<file path="config.mk">
export PLATFORM = ihp-sg13g2
export DESIGN_NAME = bf2_pipe
export DESIGN_NICKNAME = d
export VERILOG_FILES = /design/src/rtl/bf2_pipe.sv
export SDC_FILE = /design/constraint.sdc
export NUM_CORES = 1
export LEC_CHECK = 0
export BUFFER_PORTS_ARGS = -buffer_cell sg13g2_buf_1
export CORE_UTILIZATION = 40
export CTS_BUF_LIST = sg13g2_buf_4
export CTS_CLUSTER_DIAMETER = 200
export DETAILED_ROUTE_END_ITERATION = 16
export SYNTH_ARGS = -nofsm -noshare
export SYNTH_HDL_FRONTEND = slang
export SYNTH_SLANG_ARGS = --single-unit
</file>
<file path="constraint.sdc">
create_clock -name clk -period 3.8 [get_ports clk]
set_clock_uncertainty 0.05 [all_clocks]
set_input_delay 0.57 -clock clk [delete_from_list [all_inputs] [get_ports clk]]
set_output_delay 0.57 -clock clk [all_outputs]
set_load 0.03 [all_outputs]
</file>
<file path="src/rtl/bf2_pipe.sv">
// Radix-2 butterfly with a selectable trivial twiddle on operand B.
// Two-stage pipeline: stage 1 registers the rotated B, stage 2 is the
// output register holding C1 = A+B' and C2 = A-B', optionally halved,
// then saturated or wrapped to W bits. Valid/ready handshake with a
// combinational ready chain; a sticky flag records any narrowing overflow.
module bf2_pipe #(
  parameter int W      = 16,
  parameter bit SAT_EN = 1'b1
) (
  input  logic                clk,
  input  logic                rst,
  input  logic                in_valid,
  output logic                in_ready,
  input  logic [1:0]          mode,
  input  logic                scale,
  input  logic signed [W-1:0] ar1,
  input  logic signed [W-1:0] ai1,
  input  logic signed [W-1:0] ar2,
  input  logic signed [W-1:0] ai2,
  output logic                out_valid,
  input  logic                out_ready,
  output logic signed [W-1:0] cr1,
  output logic signed [W-1:0] ci1,
  output logic signed [W-1:0] cr2,
  output logic signed [W-1:0] ci2,
  output logic                ovf,
  input  logic                ovf_clr
);

  localparam logic signed [W-1:0] MAX_W = {1'b0, {(W-1){1'b1}}};
  localparam logic signed [W-1:0] MIN_W = {1'b1, {(W-1){1'b0}}};

  // Optional halving: (x+1) >>> 1, ties go toward +inf.
  function automatic logic signed [W+1:0] rnd_half(input logic signed [W+1:0] x,
                                                   input logic                s);
    logic signed [W+1:0] t;
    t = x + $signed((W+2)'(1));
    return s ? (t >>> 1) : x;
  endfunction

  // True when x does not fit in W signed bits.
  function automatic logic out_of_range(input logic signed [W+1:0] x);
    return !((x[W+1:W-1] == 3'b000) || (x[W+1:W-1] == 3'b111));
  endfunction

  // Narrow to W bits: clamp when saturating, otherwise keep the low bits.
  function automatic logic signed [W-1:0] narrow(input logic signed [W+1:0] x);
    if (SAT_EN && out_of_range(x))
      return x[W+1] ? MIN_W : MAX_W;
    return $signed(x[W-1:0]);
  endfunction

  logic                r_v1;
  logic signed [W-1:0] r_ar1_p1, r_ai1_p1;
  logic signed [W:0]   r_br_p1, r_bi_p1;
  logic                r_scale_p1;

  logic                r_vld_p2;
  logic signed [W-1:0] r_cr1_p2, r_ci1_p2, r_cr2_p2, r_ci2_p2;
  logic                r_ovf;

  logic                w_adv1, w_adv2;
  logic signed [W:0]   w_ar2_x, w_ai2_x, w_br, w_bi;
  logic signed [W+1:0] w_cr1, w_ci1, w_cr2, w_ci2;
  logic signed [W+1:0] w_cr1_s, w_ci1_s, w_cr2_s, w_ci2_s;
  logic                w_ovf_any;

  assign w_adv2   = !r_vld_p2 || out_ready;
  assign w_adv1   = !r_v1 || w_adv2;
  assign in_ready = w_adv1;

  assign w_ar2_x = {ar2[W-1], ar2};
  assign w_ai2_x = {ai2[W-1], ai2};

  // Twiddle rotation of B in W+1 bits so negating the most negative value cannot wrap.
  always_comb begin
    w_br = w_ar2_x;
    w_bi = w_ai2_x;
    case (mode)
      2'b01:   begin w_br =  w_ai2_x; w_bi = -w_ar2_x; end
      2'b10:   begin w_br = -w_ai2_x; w_bi =  w_ar2_x; end
      2'b11:   begin w_br = -w_ar2_x; w_bi = -w_ai2_x; end
      default: begin w_br =  w_ar2_x; w_bi =  w_ai2_x; end
    endcase
  end

  // ---- stage 1: register A, rotated B and scale ----
  // Stage 1 valid and data advance together; data has no reset.
  always_ff @(posedge clk) begin
    if (rst) begin
      r_v1 <= 1'b0;
    end else if (w_adv1) begin
      r_v1 <= in_valid;
    end
    if (w_adv1 && in_valid) begin
      r_ar1_p1   <= ar1;
      r_ai1_p1   <= ai1;
      r_br_p1    <= w_br;
      r_bi_p1    <= w_bi;
      r_scale_p1 <= scale;
    end
  end

  assign w_cr1 = $signed({{2{r_ar1_p1[W-1]}}, r_ar1_p1}) + $signed({r_br_p1[W], r_br_p1});
  assign w_cr2 = $signed({{2{r_ar1_p1[W-1]}}, r_ar1_p1}) - $signed({r_br_p1[W], r_br_p1});
  assign w_ci1 = $signed({{2{r_ai1_p1[W-1]}}, r_ai1_p1}) + $signed({r_bi_p1[W], r_bi_p1});
  assign w_ci2 = $signed({{2{r_ai1_p1[W-1]}}, r_ai1_p1}) - $signed({r_bi_p1[W], r_bi_p1});

  assign w_cr1_s = rnd_half(w_cr1, r_scale_p1);
  assign w_ci1_s = rnd_half(w_ci1, r_scale_p1);
  assign w_cr2_s = rnd_half(w_cr2, r_scale_p1);
  assign w_ci2_s = rnd_half(w_ci2, r_scale_p1);

  assign w_ovf_any = out_of_range(w_cr1_s) || out_of_range(w_ci1_s) ||
                     out_of_range(w_cr2_s) || out_of_range(w_ci2_s);

  // ---- stage 2: output register ----
  // Output set loads on advance; outputs are cleared on reset so they read 0 until the first load.
  always_ff @(posedge clk) begin
    if (rst) begin
      r_vld_p2 <= 1'b0;
      r_cr1_p2 <= '0;
      r_ci1_p2 <= '0;
      r_cr2_p2 <= '0;
      r_ci2_p2 <= '0;
    end else if (w_adv2) begin
      r_vld_p2 <= r_v1;
      if (r_v1) begin
        r_cr1_p2 <= narrow(w_cr1_s);
        r_ci1_p2 <= narrow(w_ci1_s);
        r_cr2_p2 <= narrow(w_cr2_s);
        r_ci2_p2 <= narrow(w_ci2_s);
      end
    end
  end

  // Sticky overflow: set on loading an overflowing set, set beats a simultaneous clear.
  always_ff @(posedge clk) begin
    if (rst) begin
      r_ovf <= 1'b0;
    end else if (w_adv2 && r_v1 && w_ovf_any) begin
      r_ovf <= 1'b1;
    end else if (ovf_clr) begin
      r_ovf <= 1'b0;
    end
  end

  assign out_valid = r_vld_p2;
  assign cr1       = r_cr1_p2;
  assign ci1       = r_ci1_p2;
  assign cr2       = r_cr2_p2;
  assign ci2       = r_ci2_p2;
  assign ovf       = r_ovf;

endmodule

</file>
=== Yosys cells after proc, flatten, opt, wreduce, memory -nomap -nowiden ===
Cells that the tools add are included.
Widths: inputs -> output; s select.

* Div/mod/pow operators: 0
* Multiplexer cells: 36
* Order comparisons: 0
* Shift-type cells: 0
* Equal/unequal tests: 7
* Bitwise gates (word level): 0
* Reductions and logical operators: 24
* Multipliers: 0
* $add $sub $neg: 10

{| class="wikitable"
|+ Operators with widths
! kind !! count
|-
| $mux 16 || 12
|-
| $pmux 17 s3 || 2
|-
| $add 18x2->18 const B || 4
|-
| $mux 18 || 4
|-
| $add 16x17->18 || 2
|-
| $sub 16x17->18 || 2
|-
| $neg 16->17 || 2
|-
| $mux 1 || 18
|-
| $eq 3x3->1 const B || 4
|-
| $logic_not 3->1 || 4
|-
| $logic_or 1x1->1 || 9
|-
| $logic_not 1->1 || 6
|-
| $eq 2x2->1 const B || 2
|-
| $logic_and 1x1->1 || 3
|-
| $eq 2x1->1 const B || 1
|-
| $reduce_and 2->1 || 1
|-
| $reduce_bool 2->1 || 1
|}

* Memories kept: 0
* Memory bits (writable): 0
* Latch bits: 0
* Register bits after elaboration: 134
* Output and inout bits: 67
* Word-level logic and storage cells: 89
* Memory bits (read-only): 0
* Input port bits: 72

=== Logic depth before layout (Yosys ltp) ===
Gate-level depths: netlist of the first run.

* Depth in word-level cells: 11
* Mapped depth: 23

=== Least setup slack after synthesis of the first run ===
No wires, ideal clock.

* Kind: register to register
* From: register r_br_p1[0]
* To: register r_cr2_p2[2], in the netlist cr2[2]
* Required time: 3.630 ns
* Arrival time: 2.475 ns
* Path slack: 1.155 ns
* Buffers on the path: 10
* Library setup time: 0.120 ns
* Cell stages (with the launch flop): 24
* Path through: dfrbpq_1 > buf_16 > nor2b_1 > buf_8 > o21ai_1 > a21o_1 > buf_8 > nand4_1 > buf_4 > a221oi_1 > buf_4 > a221oi_1 > buf_2 > o21ai_1 > a221oi_1 > buf_4 > or4_1 > buf_2 > or3_1 > and4_1 > buf_8 > buf_8 > nor3_1 > nor3_1

* Cells in the longest elaborated chain, start to end: 10
* Elaborated cells between the ends (all ways): 13
* Classes of those cells: add/sub (2); eq/ne (1); mux (8); reduce/logical (2)

{| class="wikitable"
|+ Ends and longest elaborated chain
! element !! line !! source
|-
| from (decl) || 55 || <nowiki>logic signed [W:0] r_br_p1, r_bi_p1;</nowiki>
|-
| from (signal assigned) || 98 || <nowiki>r_br_p1 <= w_br;</nowiki>
|-
| $sub 16x17->18 * || 105 || <nowiki>assign w_cr2 = $signed({{2{r_ar1_p1[W-1]}}, r_ar1_p1}) - $signed({r_br_p1[W], r_br_p1});</nowiki>
|-
| $add 18x2->18 || 37 || <nowiki>t = x + $signed((W+2)'(1));</nowiki>
|-
| $mux 18 * || 38 || <nowiki>return s ? (t >>> 1) : x;</nowiki>
|-
| $eq 3x3->1 or $logic_not 3->1 (tied branches) || 43 || <nowiki>return !((x[W+1:W-1] == 3'b000) || (x[W+1:W-1] == 3'b111));</nowiki>
|-
| $logic_or 1x1->1 || 43 ||
|-
| $mux 1 || 48 || <nowiki>if (SAT_EN && out_of_range(x))</nowiki>
|-
| $mux 1 || 128 || <nowiki>if (r_v1) begin</nowiki>
|-
| $mux 1 || 126 || <nowiki>end else if (w_adv2) begin</nowiki>
|-
| $mux 1 || 120 || <nowiki>if (rst) begin</nowiki>
|-
| $mux 16 * || 50 || <nowiki>return $signed(x[W-1:0]);</nowiki>
|-
| to (signal assigned) || 131 || <nowiki>r_cr2_p2 <= narrow(w_cr2_s);</nowiki>
|-
| to (decl) || 59 || <nowiki>logic signed [W-1:0] r_cr1_p2, r_ci1_p2, r_cr2_p2, r_ci2_p2;</nowiki>
|}

Mark *: on every way between the ends. The rest lies on a longest branch, timed or not. The select of a mux whose other input is x is not followed.
A chain may end at the register's enable or synchronous reset.

=== Final worst setup path of the first run ===
* From: register r_bi_p1[0]
* To: register r_ci2_p2[11], in the netlist ci2[11]

* Cells in the longest elaborated chain, start to end: 10
* Elaborated cells between the ends (all ways): 13
* Classes of those cells: add/sub (2); eq/ne (1); mux (8); reduce/logical (2)

{| class="wikitable"
|+ Ends and longest elaborated chain
! element !! line !! source
|-
| from (decl) || 55 ||
|-
| from (signal assigned) || 99 || <nowiki>r_bi_p1 <= w_bi;</nowiki>
|-
| $sub 16x17->18 * || 107 || <nowiki>assign w_ci2 = $signed({{2{r_ai1_p1[W-1]}}, r_ai1_p1}) - $signed({r_bi_p1[W], r_bi_p1});</nowiki>
|-
| $add 18x2->18 || 37 ||
|-
| $mux 18 * || 38 ||
|-
| $eq 3x3->1 or $logic_not 3->1 (tied branches) || 43 ||
|-
| $logic_or 1x1->1 || 43 ||
|-
| $mux 1 || 48 ||
|-
| $mux 1 || 128 ||
|-
| $mux 1 || 126 ||
|-
| $mux 1 || 120 ||
|-
| $mux 16 * || 50 ||
|-
| to (signal assigned) || 132 || <nowiki>r_ci2_p2 <= narrow(w_ci2_s);</nowiki>
|-
| to (decl) || 59 ||
|}

Marks and branches as above.

==> results by group, run 1 <==
Synth
  • Synth cell count leaders: o21ai_1 (219), nand2_1 (175), a21oi_1 (159)
  • Distinct cells, synth: 40
  • Cell Area, Synth: about 26,000 um^2
  • Number of synthesized register bits: 134
  • Syn avg cell area: 13.2 um^2
  • Synth top area cells: dfrbpq_1 (26%), o21ai_1 (7.8%), mux2_1 (5.7%)
  • Most common cell in the netlist: o21ai_1
  • Area leader, netlist: dfrbpq_1
  • Post-synthesis cell count: between 1,500 and 2,000
  • Post-synth top area share: 25.7%
  • Yosys warns: 1
  • Synth Flop Type: dfrbpq_1
  • Post-synthesis sequential area ratio: roughly 26%

CTS
  • Post_cts resized: 0
  • CTS Buf Count: 49
  • CTS Root Cell: buf_4
  • Worst-path clk slew: around 0.04 ns
  • Postcts setup bufs: 0
  • Clock Latency Late Sink: approximately 0.4 ns
  • Hold_buf cts: 0
  • CTS sink cnt: roughly 130
  • H-tree Lvls: 5
  • TritonCTS clock tree: built
  • Clk buf depth: 3

Place
  • Placed Area: 25,500 um^2
  • Post-DP HPWL: 46,200 um
  • Final GP Congestion: between 0.5 and 0.6
  • # port buffers: 138
  • Post-Place Cells: roughly 2,100

Worst setup path
  • Crit Path Class: reg -> reg
  • Path depth of the worst reg2reg path: 14
  • CP max FO: 8
  • Worst setup EP type: flop
  • Critical path startpoint category: flop
  • Critical Path RT: around 4 ns
  • Critical Path AT: 3.67 ns

Detailed routing
  • Residual DRC: 0
  • DRT Wirelength: 56,300 um
  • DRT iter0 DRCs: ~690
  • WL/cell: around 27 um
  • Vias per Instance: between 6 and 7
  • Routed vias: 13,400
  • DR pass1 iterations: 4
  • DRT antenna net count: 0

Hold path
  • Worst hold path depth: 2
  • Hold crit path type: reg -> reg

Floorplan
  • Die area: between 80,000 and 90,000 um^2
  • Starting Density: 40.6%
  • Well Taps: 0
  • Top Ports: approximately 140
  • Die Ht: between 200 and 300 um
  • Cell Rows: 66
  • Die Width: about 290 um
  • CORE AREA: approximately 63,000 um^2

Power and ir drop
  • Static leakage: approximately 2400 nW
  • Peak VDD IR: approximately 10 mV
  • P per Cell Area: 212 nW/um^2

Timing
  • RSZ-0062 raised after global routing: no
  • Final Max Slew Viols: 0
  • Hold_ws: roughly 0.23 ns
  • Setup TNS: 0 ns
  • Max-fanout violation count: 1
  • Fin crit share: between 90% and 100%
  • Final Hold Viols: 0
  • Max Fclk: 289 MHz
  • Worst rel slew slack: about 80%
  • Min Clock Period, post-route: between 3 and 4 ns
  • Final setup fails: 0
  • Worst slew pin tran: about 0.52 ns

Finish
  • Area growth syn-to-layout: 2.72%
  • Final Cell Area: approximately 26,000 um^2
  • Nets@finish: 2,176
  • Fin cells: about 2,100
  • Layout cell share with drive strength beyond 1: around 3.1%
  • FILL cells: a little over 4,000
  • # diodes: 0
  • Fin util: between 40% and 50%

Global routing
  • Total grt overflow: 0
  • Vias in the first global route: between 10,000 and 15,000
  • Largest net degree at the start of global routing: 17
  • All-layer global routing usage: 8.84%
  • First-pass GRT wire length: approximately 87,000 um
  • Initial antenna violation count: 0

Outcome
  • Failing checks: max-fanout violations
  • Status: complete, but fails checks

Flow run
  • Max Cap Viol: 0
registers in the layout (all words and copies together), names as in the netlist, 16 cells and up:
signal and flops:
r_br_p1 17, r_bi_p1 17, cr1 16, ci2 16
r_ar1_p1 16, r_ai1_p1 16, cr2 16, ci1 16
critical path, cell delays in order, from the launching register on:
cell and delay, ns:
dfrbpq_1 0.25, nor2b_2 0.20, o21ai_1 0.12, a21o_2 0.19
a22oi_1 0.31, o21ai_1 0.30, o21ai_1 0.11, nand3_1 0.29
a221oi_1 0.36, o21ai_1 0.22, nor2b_1 0.12, a221oi_1 0.21
nand2_1 0.27, buf_1 0.20, o21ai_1 0.12
stage by stage:
step                setup slack [ns]  power [mW]
CTS                            0.345        5.57
finish                         0.339        5.57
global placement               0.546        4.63
global route                 0.00873        5.94
floorplan                       1.16        4.34
detailed placement             0.363        4.67
cell usage in the layout (no fill, tap or decap), drive strengths merged, types with 65 or more instances in the layout:
cell	count
buf	308
o21ai	219
nand2	175
a21oi	164
nor2	153
dfrbpq	134
tiehi	134
mux2	80
xnor2	73
inv	68
nor3	67
nand2b	65
power breakdown:
group	internal (mW)	switching, mW
combinational	0.904	1.52
sequential	2.12	0.126
clock	0.475	0.410
cells by family (layout without fill, tap and decap cells):
| family | count (synthesis) | after routing | synth area share [%] |
|---|---|---|---|
| compound gates | 492 | 492 | 19.3 |
| mux | 109 | 109 | 10.0 |
| flops | 134 | 134 | 25.7 |
| other cells | 1 | 134 | 0.0284 |
| simple gates | 756 | 756 | 26.2 |
| xor+xnor | 107 | 107 | 6.08 |
| buf+inv | 340 | 376 | 12.7 |
area by class of cell:
type,count,area (um^2),area share [%]
Clock inverter,6,32.7,0.125
Tie cell,134,973,3.71
Clock buffer,49,711,2.71
Inverter,62,339,1.29
Sequential cell,134,6560,25.0
Multi-Input combinational cell,1464,15700,60.0
Timing Repair Buffer,259,1880,7.17
metal layers:
layer | GRT usage, % | part of all wire (%) | up-vias | wire length (um)
Metal2 | 19.9 | 48 | 6152 | 26900
Metal5 | 0 | 0 | - | 0
Metal4 | 0.0829 | 3.1 | 0 | 1730
Metal3 | 15.7 | 49 | 267 | 27600
Metal1 | - | - | 6963 | -
path summary, 6_finish.rpt:
path | start | endpoint | slack, ns
setup / recovery | r_bi_p1[0] | ci2[11] | 0.34
setup reg to reg | r_bi_p1[0] | ci2[11] | 0.34
hold reg to reg | ci2[9] | ci2[9] | 0.23
hold / removal | ci2[9] | ci2[9] | 0.23
Note: power is estimated with default switching activity, not from simulation.
==> inputs of run 2 (changes only) <==
Settings changed: CORE_MARGIN set to 25, CTS_BUF_LIST sg13g2_buf_4 to sg13g2_buf_8 sg13g2_buf_16, CTS_CLUSTER_SIZE set to 5.
==> run 2 against run 1 <==
Against the previous run:
- the flow still finishes with violations (max-fanout violations)
- final area increased by 3.1%
- combinational power is essentially flat
- clock power up 110%
- final cell count about the same
- global-route usage is 0.76 points lower
- total power grew 17%
- maximum frequency increased by 3.7%
- non-clock buffer count up 2
- clock-buffer cell count did not move
- register-to-register slack better by 0.12 ns
- critical path type unchanged
- critical endpoint is now ci2[13]
- highest routed layer is now Metal5
==> results by group, run 2 (synthesized netlist as in run 1, its figures left out) <==
Finish
  • Commonest non-fill, non-tap cells in the layout: buf_1 (260), o21ai_1 (219), nand2_1 (175)
  • Top Registers: r_bi_p1 (17), r_br_p1 (17)
  • Area growth syn-to-layout: 5.91%
  • # diodes: 0 (unchanged)
  • Final Cell Area: 27,000 um^2 (+3.1%)
  • Nets@finish: 2,178 (+0.092%)
  • Most common cell after layout, fill and taps aside: buf_1
  • Layout cell share with drive strength beyond 1: 3.18% (+0.044 points)

Outcome
  • Failing checks: max-fanout violations
  • Status: complete, but fails checks

Worst setup path
  • Worst R2R End: ci2[13]
  • Critical path startpoint category: flop
  • Worst setup EP type: flop
  • Crit Path Class: reg -> reg
  • Critical Path RT: 3.99 ns (-0.02 ns)
  • Flop-to-flop setup slack: 0.46 ns (+0.12 ns)
  • CP Launch Point: r_bi_p1[0]
  • CP max FO: 8 (unchanged)
  • CP endpoint: ci2[13]
  • Critical Path AT: 3.53 ns (-0.14 ns)
  • Path depth of the worst reg2reg path: 15 (+1)
  • FF-to-FF Start: r_bi_p1[0]

Power and ir drop
  • Power Internal: 4.29 mW (+22%)
  • Sw Ratio: 34.2% (-2.9 points)
  • Static leakage: 2350 nW (-0.50%)
  • P per Cell Area: 241 nW/um^2 (+14%)
  • Clock power frac: 28.0% (+12 points)
  • Switch Pwr: 2.23 mW (+8.1%)
  • Sequential power share: 34.6% (-5.8 points)
  • Gate power share: 37.4% (-6.2 points)
  • Peak VDD IR: 7.62 mV (-27%)

Timing
  • RSZ-0062 raised after global routing: no
  • Min Clock Period, post-route: 3.34 ns (-0.123 ns)
  • Worst rel slew slack: 79.8% (+0.46 points)
  • Worst slew pin tran: 0.506 ns (-0.0115 ns)
  • Max Fclk: 300 MHz (+3.7%)
  • Max-fanout violation count: 1 (unchanged)
  • Fin crit share: 87.9% (-3.2 points)
  • Final Hold Viols: 0 (unchanged)
  • Final Max Slew Viols: 0 (unchanged)
  • Final setup fails: 0 (unchanged)
  • Setup TNS: 0 ns (unchanged)

Detailed routing
  • DRT iter0 DRCs: 774 (+12%)
  • Vias per Instance: 6.36 (+0.11%)
  • WL/cell: 27.2 um (+2.0%)
  • Routed vias: 13,400 (+0.21%)
  • DRT Wirelength: 57,500 um (+2.1%)
  • DR pass1 iterations: 5 (+1)
  • DRT antenna net count: 0 (unchanged)
  • Residual DRC: 0 (unchanged)

CTS
  • Post_cts resized: 0 (unchanged)
  • CTS Buf Count: 49 (unchanged)
  • H-tree Lvls: 5 (unchanged)
  • CTS sink cnt: 134 (unchanged)
  • Clk buf depth: 3 (unchanged)
  • Worst-path clk slew: 0.03 ns (about the same)
  • Postcts setup bufs: 0 (unchanged)
  • Clock Latency Late Sink: 0.38 ns (-0.02 ns)
  • TritonCTS clock tree: built
  • Hold_buf cts: 0 (unchanged)
  • CTS Root Cell: buf_8

Floorplan
  • CORE AREA: 62,900 um^2 (unchanged)
  • Cell Rows: 66 (unchanged)
  • Top Ports: 139 (unchanged)
  • Die Ht: 303 um (+5.2%)
  • Die area: 91,600 um^2 (+11%)
  • Starting Density: 40.6% (unchanged)
  • Die Width: 303 um (+5.2%)
  • Well Taps: 0 (unchanged)

Place
  • Final GP Congestion: 0.523 (-1.6%)
  • Placed Area: 25,500 um^2 (about the same)
  • Post-DP HPWL: 47,300 um (+2.5%)
  • # port buffers: 138 (unchanged)

Global routing
  • Largest net degree at the start of global routing: 17 (unchanged)
  • First-pass GRT wire length: 88,700 um (+2.4%)
  • All-layer global routing usage: 8.08% (-0.76 points)
  • Vias in the first global route: 13,300 (-1.9%)
  • Initial antenna violation count: 0 (unchanged)
  • Total grt overflow: 0 (unchanged)

Flow run
  • Max Cap Viol: 0 (unchanged)

Hold path
  • Worst hold path depth: 2 (unchanged)
  • Hold crit path type: reg -> reg
run 2: cell types whose count changed in the layout (fill, tap and decap cells not counted):
cell / delta
buf_8: +33
buf_1: +1
buf_4: -48
buf_16: +16
run 2: through the flow:
step	util, %	instances	setup slack (ns)	hold slack (ns)	total power [mW]
finish	43.0	2110	0.462	0.229	6.52
global route	43.0	2110	0.0940	0.241	6.90
global placement	40.6	2055	0.630	0.222	4.63
CTS	43.0	2110	0.505	0.232	6.52
floorplan	-	2072	1.16	0.241	4.34
detailed placement	40.6	2055	0.507	0.225	4.67
run 2: layer usage:
metal | part of all wire, % | wire length, um | up-vias | track usage (%)
Metal4 | 2.7 | 1550 | 6 | 0.0138
Metal5 | 0.038 | 22 | - | 0
Metal1 | - | - | 6969 | -
Metal3 | 48 | 27700 | 321 | 13.9
Metal2 | 49 | 28200 | 6114 | 18.8
run 2: power by group through the flow:
stage                     clock network (mW)  registers [mW]  logic, mW
after floorplan                            0            2.27       2.07
after global placement                     0            2.27       2.36
after detailed placement                   0            2.27       2.40
after CTS                               1.84            2.26       2.41
after global routing                    1.93            2.28       2.70
final                                   1.83            2.25       2.44
run 2: worst min path at each step:
stage                      start   endpoint  slack (ns)
after detailed placement  ci2[7]     ci2[7]        0.23
final                     ci2[7]     ci2[7]        0.23
after global routing      ci2[6]     ci2[6]        0.24
after CTS                 ci2[7]     ci2[7]        0.23
after global placement    ci1[4]     ci1[4]        0.22
after floorplan             r_v1  out_valid        0.24
run 2: cell type report:
class / instances / area [um^2]
Fill cell: 3967 / 35800
Multi-Input combinational cell: 1464 / 15700
Sequential cell: 134 / 6560
Timing Repair Buffer: 261 / 1900
Clock buffer: 49 / 1500
Tie cell: 134 / 973
Inverter: 62 / 339
Clock inverter: 6 / 32.7
run 2: worst max-delay path: stages, from the launching register on:
cell	delay, ns
dfrbpq_1	0.24
nor2b_2	0.20
o21ai_1	0.11
a21o_2	0.18
a22oi_1	0.28
o21ai_1	0.28
o21ai_1	0.11
nand3_1	0.29
a221oi_1	0.34
o21ai_1	0.22
mux2_1	0.19
and4_1	0.19
buf_1	0.19
buf_1	0.17
nor3_1	0.07
o21ai_1	0.09
==> inputs of run 3 (changes only) <==
Settings changed: CORE_UTILIZATION 40 to 30.
==> run 3 against run 2 <==
Against the previous run:
- the flow still finishes with violations (max-fanout violations)
- first-iteration DRC count up 19%
- flip-flop and latch count is the same
- non-clock buffer count is 2 higher
- register-to-register slack got worse by 0.12 ns
- clock power rose by 38%
- worst setup slack got worse by 0.12 ns
- combinational power about the same
==> results by group, run 3 (synthesized netlist as in run 1, its figures left out) <==
Outcome
  • Status: complete, but fails checks
  • Failing checks: max-fanout violations

Detailed routing
  • DRT Wirelength: 61,200 um (+6.4%)
  • Metal4 wire length: 2140 um (+38%)
  • Routed vias: 13,600 (+1.7%)
  • WL Metal3: 28,100 um (+1.3%)
  • WL/cell: 29.0 um (+6.3%)
  • DR pass1 iterations: 5 (unchanged)
  • Routed length on Metal2: 30,800 um (+9.2%)
  • DRT antenna net count: 0 (unchanged)
  • Residual DRC: 0 (unchanged)
  • Vias per Instance: 6.46 (+1.6%)
  • DRT iter0 DRCs: 923 (+19%)

Finish
  • Nets@finish: 2,180 (+0.092%)
  • Commonest non-fill, non-tap cells in the layout: buf_1 (260), o21ai_1 (219), nand2_1 (175)
  • Most common cell after layout, fill and taps aside: buf_1
  • # diodes: 0 (unchanged)
  • Area growth syn-to-layout: 8.78%
  • Top Registers: r_bi_p1 (17), r_br_p1 (17)
  • Layout cell share with drive strength beyond 1: 3.27% (+0.092 points)
  • Fin cells: 2,112 (+0.095%)
  • Final Cell Area: 27,800 um^2 (+2.7%)

Place
  • Post-Place Cells: 2,057 (+0.097%)
  • # port buffers: 138 (unchanged)
  • Post-DP HPWL: 51,200 um (+8.1%)
  • Placed Area: 25,500 um^2 (about the same)
  • Final GP Congestion: 0.528 (+0.96%)

Worst setup path
  • Crit Path Class: reg -> reg
  • Critical Path AT: 3.57 ns (+0.04 ns)
  • Critical path startpoint category: flop
  • Worst setup EP type: flop
  • Critical Path RT: 3.91 ns (-0.08 ns)
  • CP max FO: 8 (unchanged)

Timing
  • Setup TNS: 0 ns (unchanged)
  • RSZ-0062 raised after global routing: no
  • Worst slew pin tran: 0.537 ns (+0.0314 ns)
  • Hold_ws: 0.228 ns (-0.00144 ns)
  • Min Clock Period, post-route: 3.45 ns (+0.116 ns)
  • Max Fclk: 289 MHz (-3.4%)
  • Worst rel slew slack: 78.6% (-1.3 points)
  • Fin crit share: 90.9% (+3.1 points)
  • Final Hold Viols: 0 (unchanged)
  • Final setup fails: 0 (unchanged)
  • Max-fanout violation count: 1 (unchanged)
  • Final Max Slew Viols: 0 (unchanged)

CTS
  • Post_cts resized: 0 (unchanged)
  • Postcts setup bufs: 0 (unchanged)
  • Worst-path clk slew: 0.02 ns (about the same)
  • Hold_buf cts: 0 (unchanged)
  • Clk buf depth: 3 (unchanged)
  • CTS Buf Count: 49 (unchanged)
  • CTS Root Cell: buf_16
  • Clock Latency Late Sink: 0.30 ns (-0.08 ns)
  • TritonCTS clock tree: built
  • H-tree Lvls: 5 (unchanged)
  • CTS sink cnt: 134 (unchanged)

Floorplan
  • Die Ht: 342 um (+13%)
  • Die Width: 342 um (+13%)
  • Cell Rows: 76 (+15%)
  • Die area: 117,000 um^2 (+27%)
  • Top Ports: 139 (unchanged)
  • Starting Density: 30.6% (-10 points)
  • CORE AREA: 83,600 um^2 (+33%)
  • Well Taps: 0 (unchanged)

Global routing
  • Vias in the first global route: 13,700 (+3.2%)
  • Initial antenna violation count: 0 (unchanged)
  • All-layer global routing usage: 6.81% (-1.3 points)
  • Total grt overflow: 0 (unchanged)
  • Largest net degree at the start of global routing: 17 (unchanged)
  • First-pass GRT wire length: 93,300 um (+5.2%)

Power and ir drop
  • P per Cell Area: 260 nW/um^2 (+7.7%)
  • Static leakage: 3610 nW (+53%)
  • Peak VDD IR: 6.81 mV (-11%)

Flow run
  • Max Cap Viol: 0 (unchanged)

Hold path
  • Hold crit path type: reg -> reg
-- run 3: cell types whose count changed in the layout (fill, tap and decap cells not counted), sizes merged --
cell	previous run	this run
buf	310	312
-- run 3: power breakdown --
group	total, mW	internal (mW)	switching (mW)
sequential	2.26	2.13	0.128
clock	2.53	1.87	0.655
combinational	2.42	0.905	1.52
-- run 3: worst paths after layout --
check / start / end / slack [ns] / cells after the start
setup / recovery: r_ar1_p1[0] / cr2[0] / 0.35 / 14
hold / removal: cr2[9] / cr2[9] / 0.23 / 2
setup reg to reg: r_ar1_p1[0] / cr2[0] / 0.35 / 14
hold reg to reg: cr2[9] / cr2[9] / 0.23 / 2
-- run 3: metal layers --
metal	part of all wire, %	global-route usage (%)	up-vias
Metal4	3.5	0.134	4
Metal5	0.24	0.0613	-
Metal2	50	16.3	6240
Metal1	-	-	6989
Metal3	46	11.2	405
-- run 3: layout make-up --
cell class	instances	area (um^2)
multi-input combinational	1464	15700
clock inverter	6	32.7
tie	134	973
clock buffer	49	2220
inverter	62	339
timing repair buffer	263	1910
fill	5612	55800
sequential	134	6560
-- run 3: metrics by stage --
step | worst slack [ns] | utilization (%) | total power, mW
final | 0.345 | 33.2 | 7.21
after global routing | 0.0172 | 33.2 | 7.60
after CTS | 0.365 | 33.2 | 7.22
after detailed placement | 0.404 | 30.5 | 4.67
after global placement | 0.479 | 30.5 | 4.63
after floorplan | 1.16 | - | 4.34
-- run 3: worst max-delay path: stages (launching register included) --
cell      delay, ns
dfrbpq_1       0.20
nor2b_1        0.11
o21ai_1        0.15
a21o_1         0.20
nand4_1        0.28
a221oi_1       0.53
a221oi_1       0.39
o21ai_1        0.16
nand4_1        0.33
and2_1         0.15
a21oi_1        0.08
and4_1         0.32
buf_1          0.21
nor3_1         0.08
o21ai_1        0.09
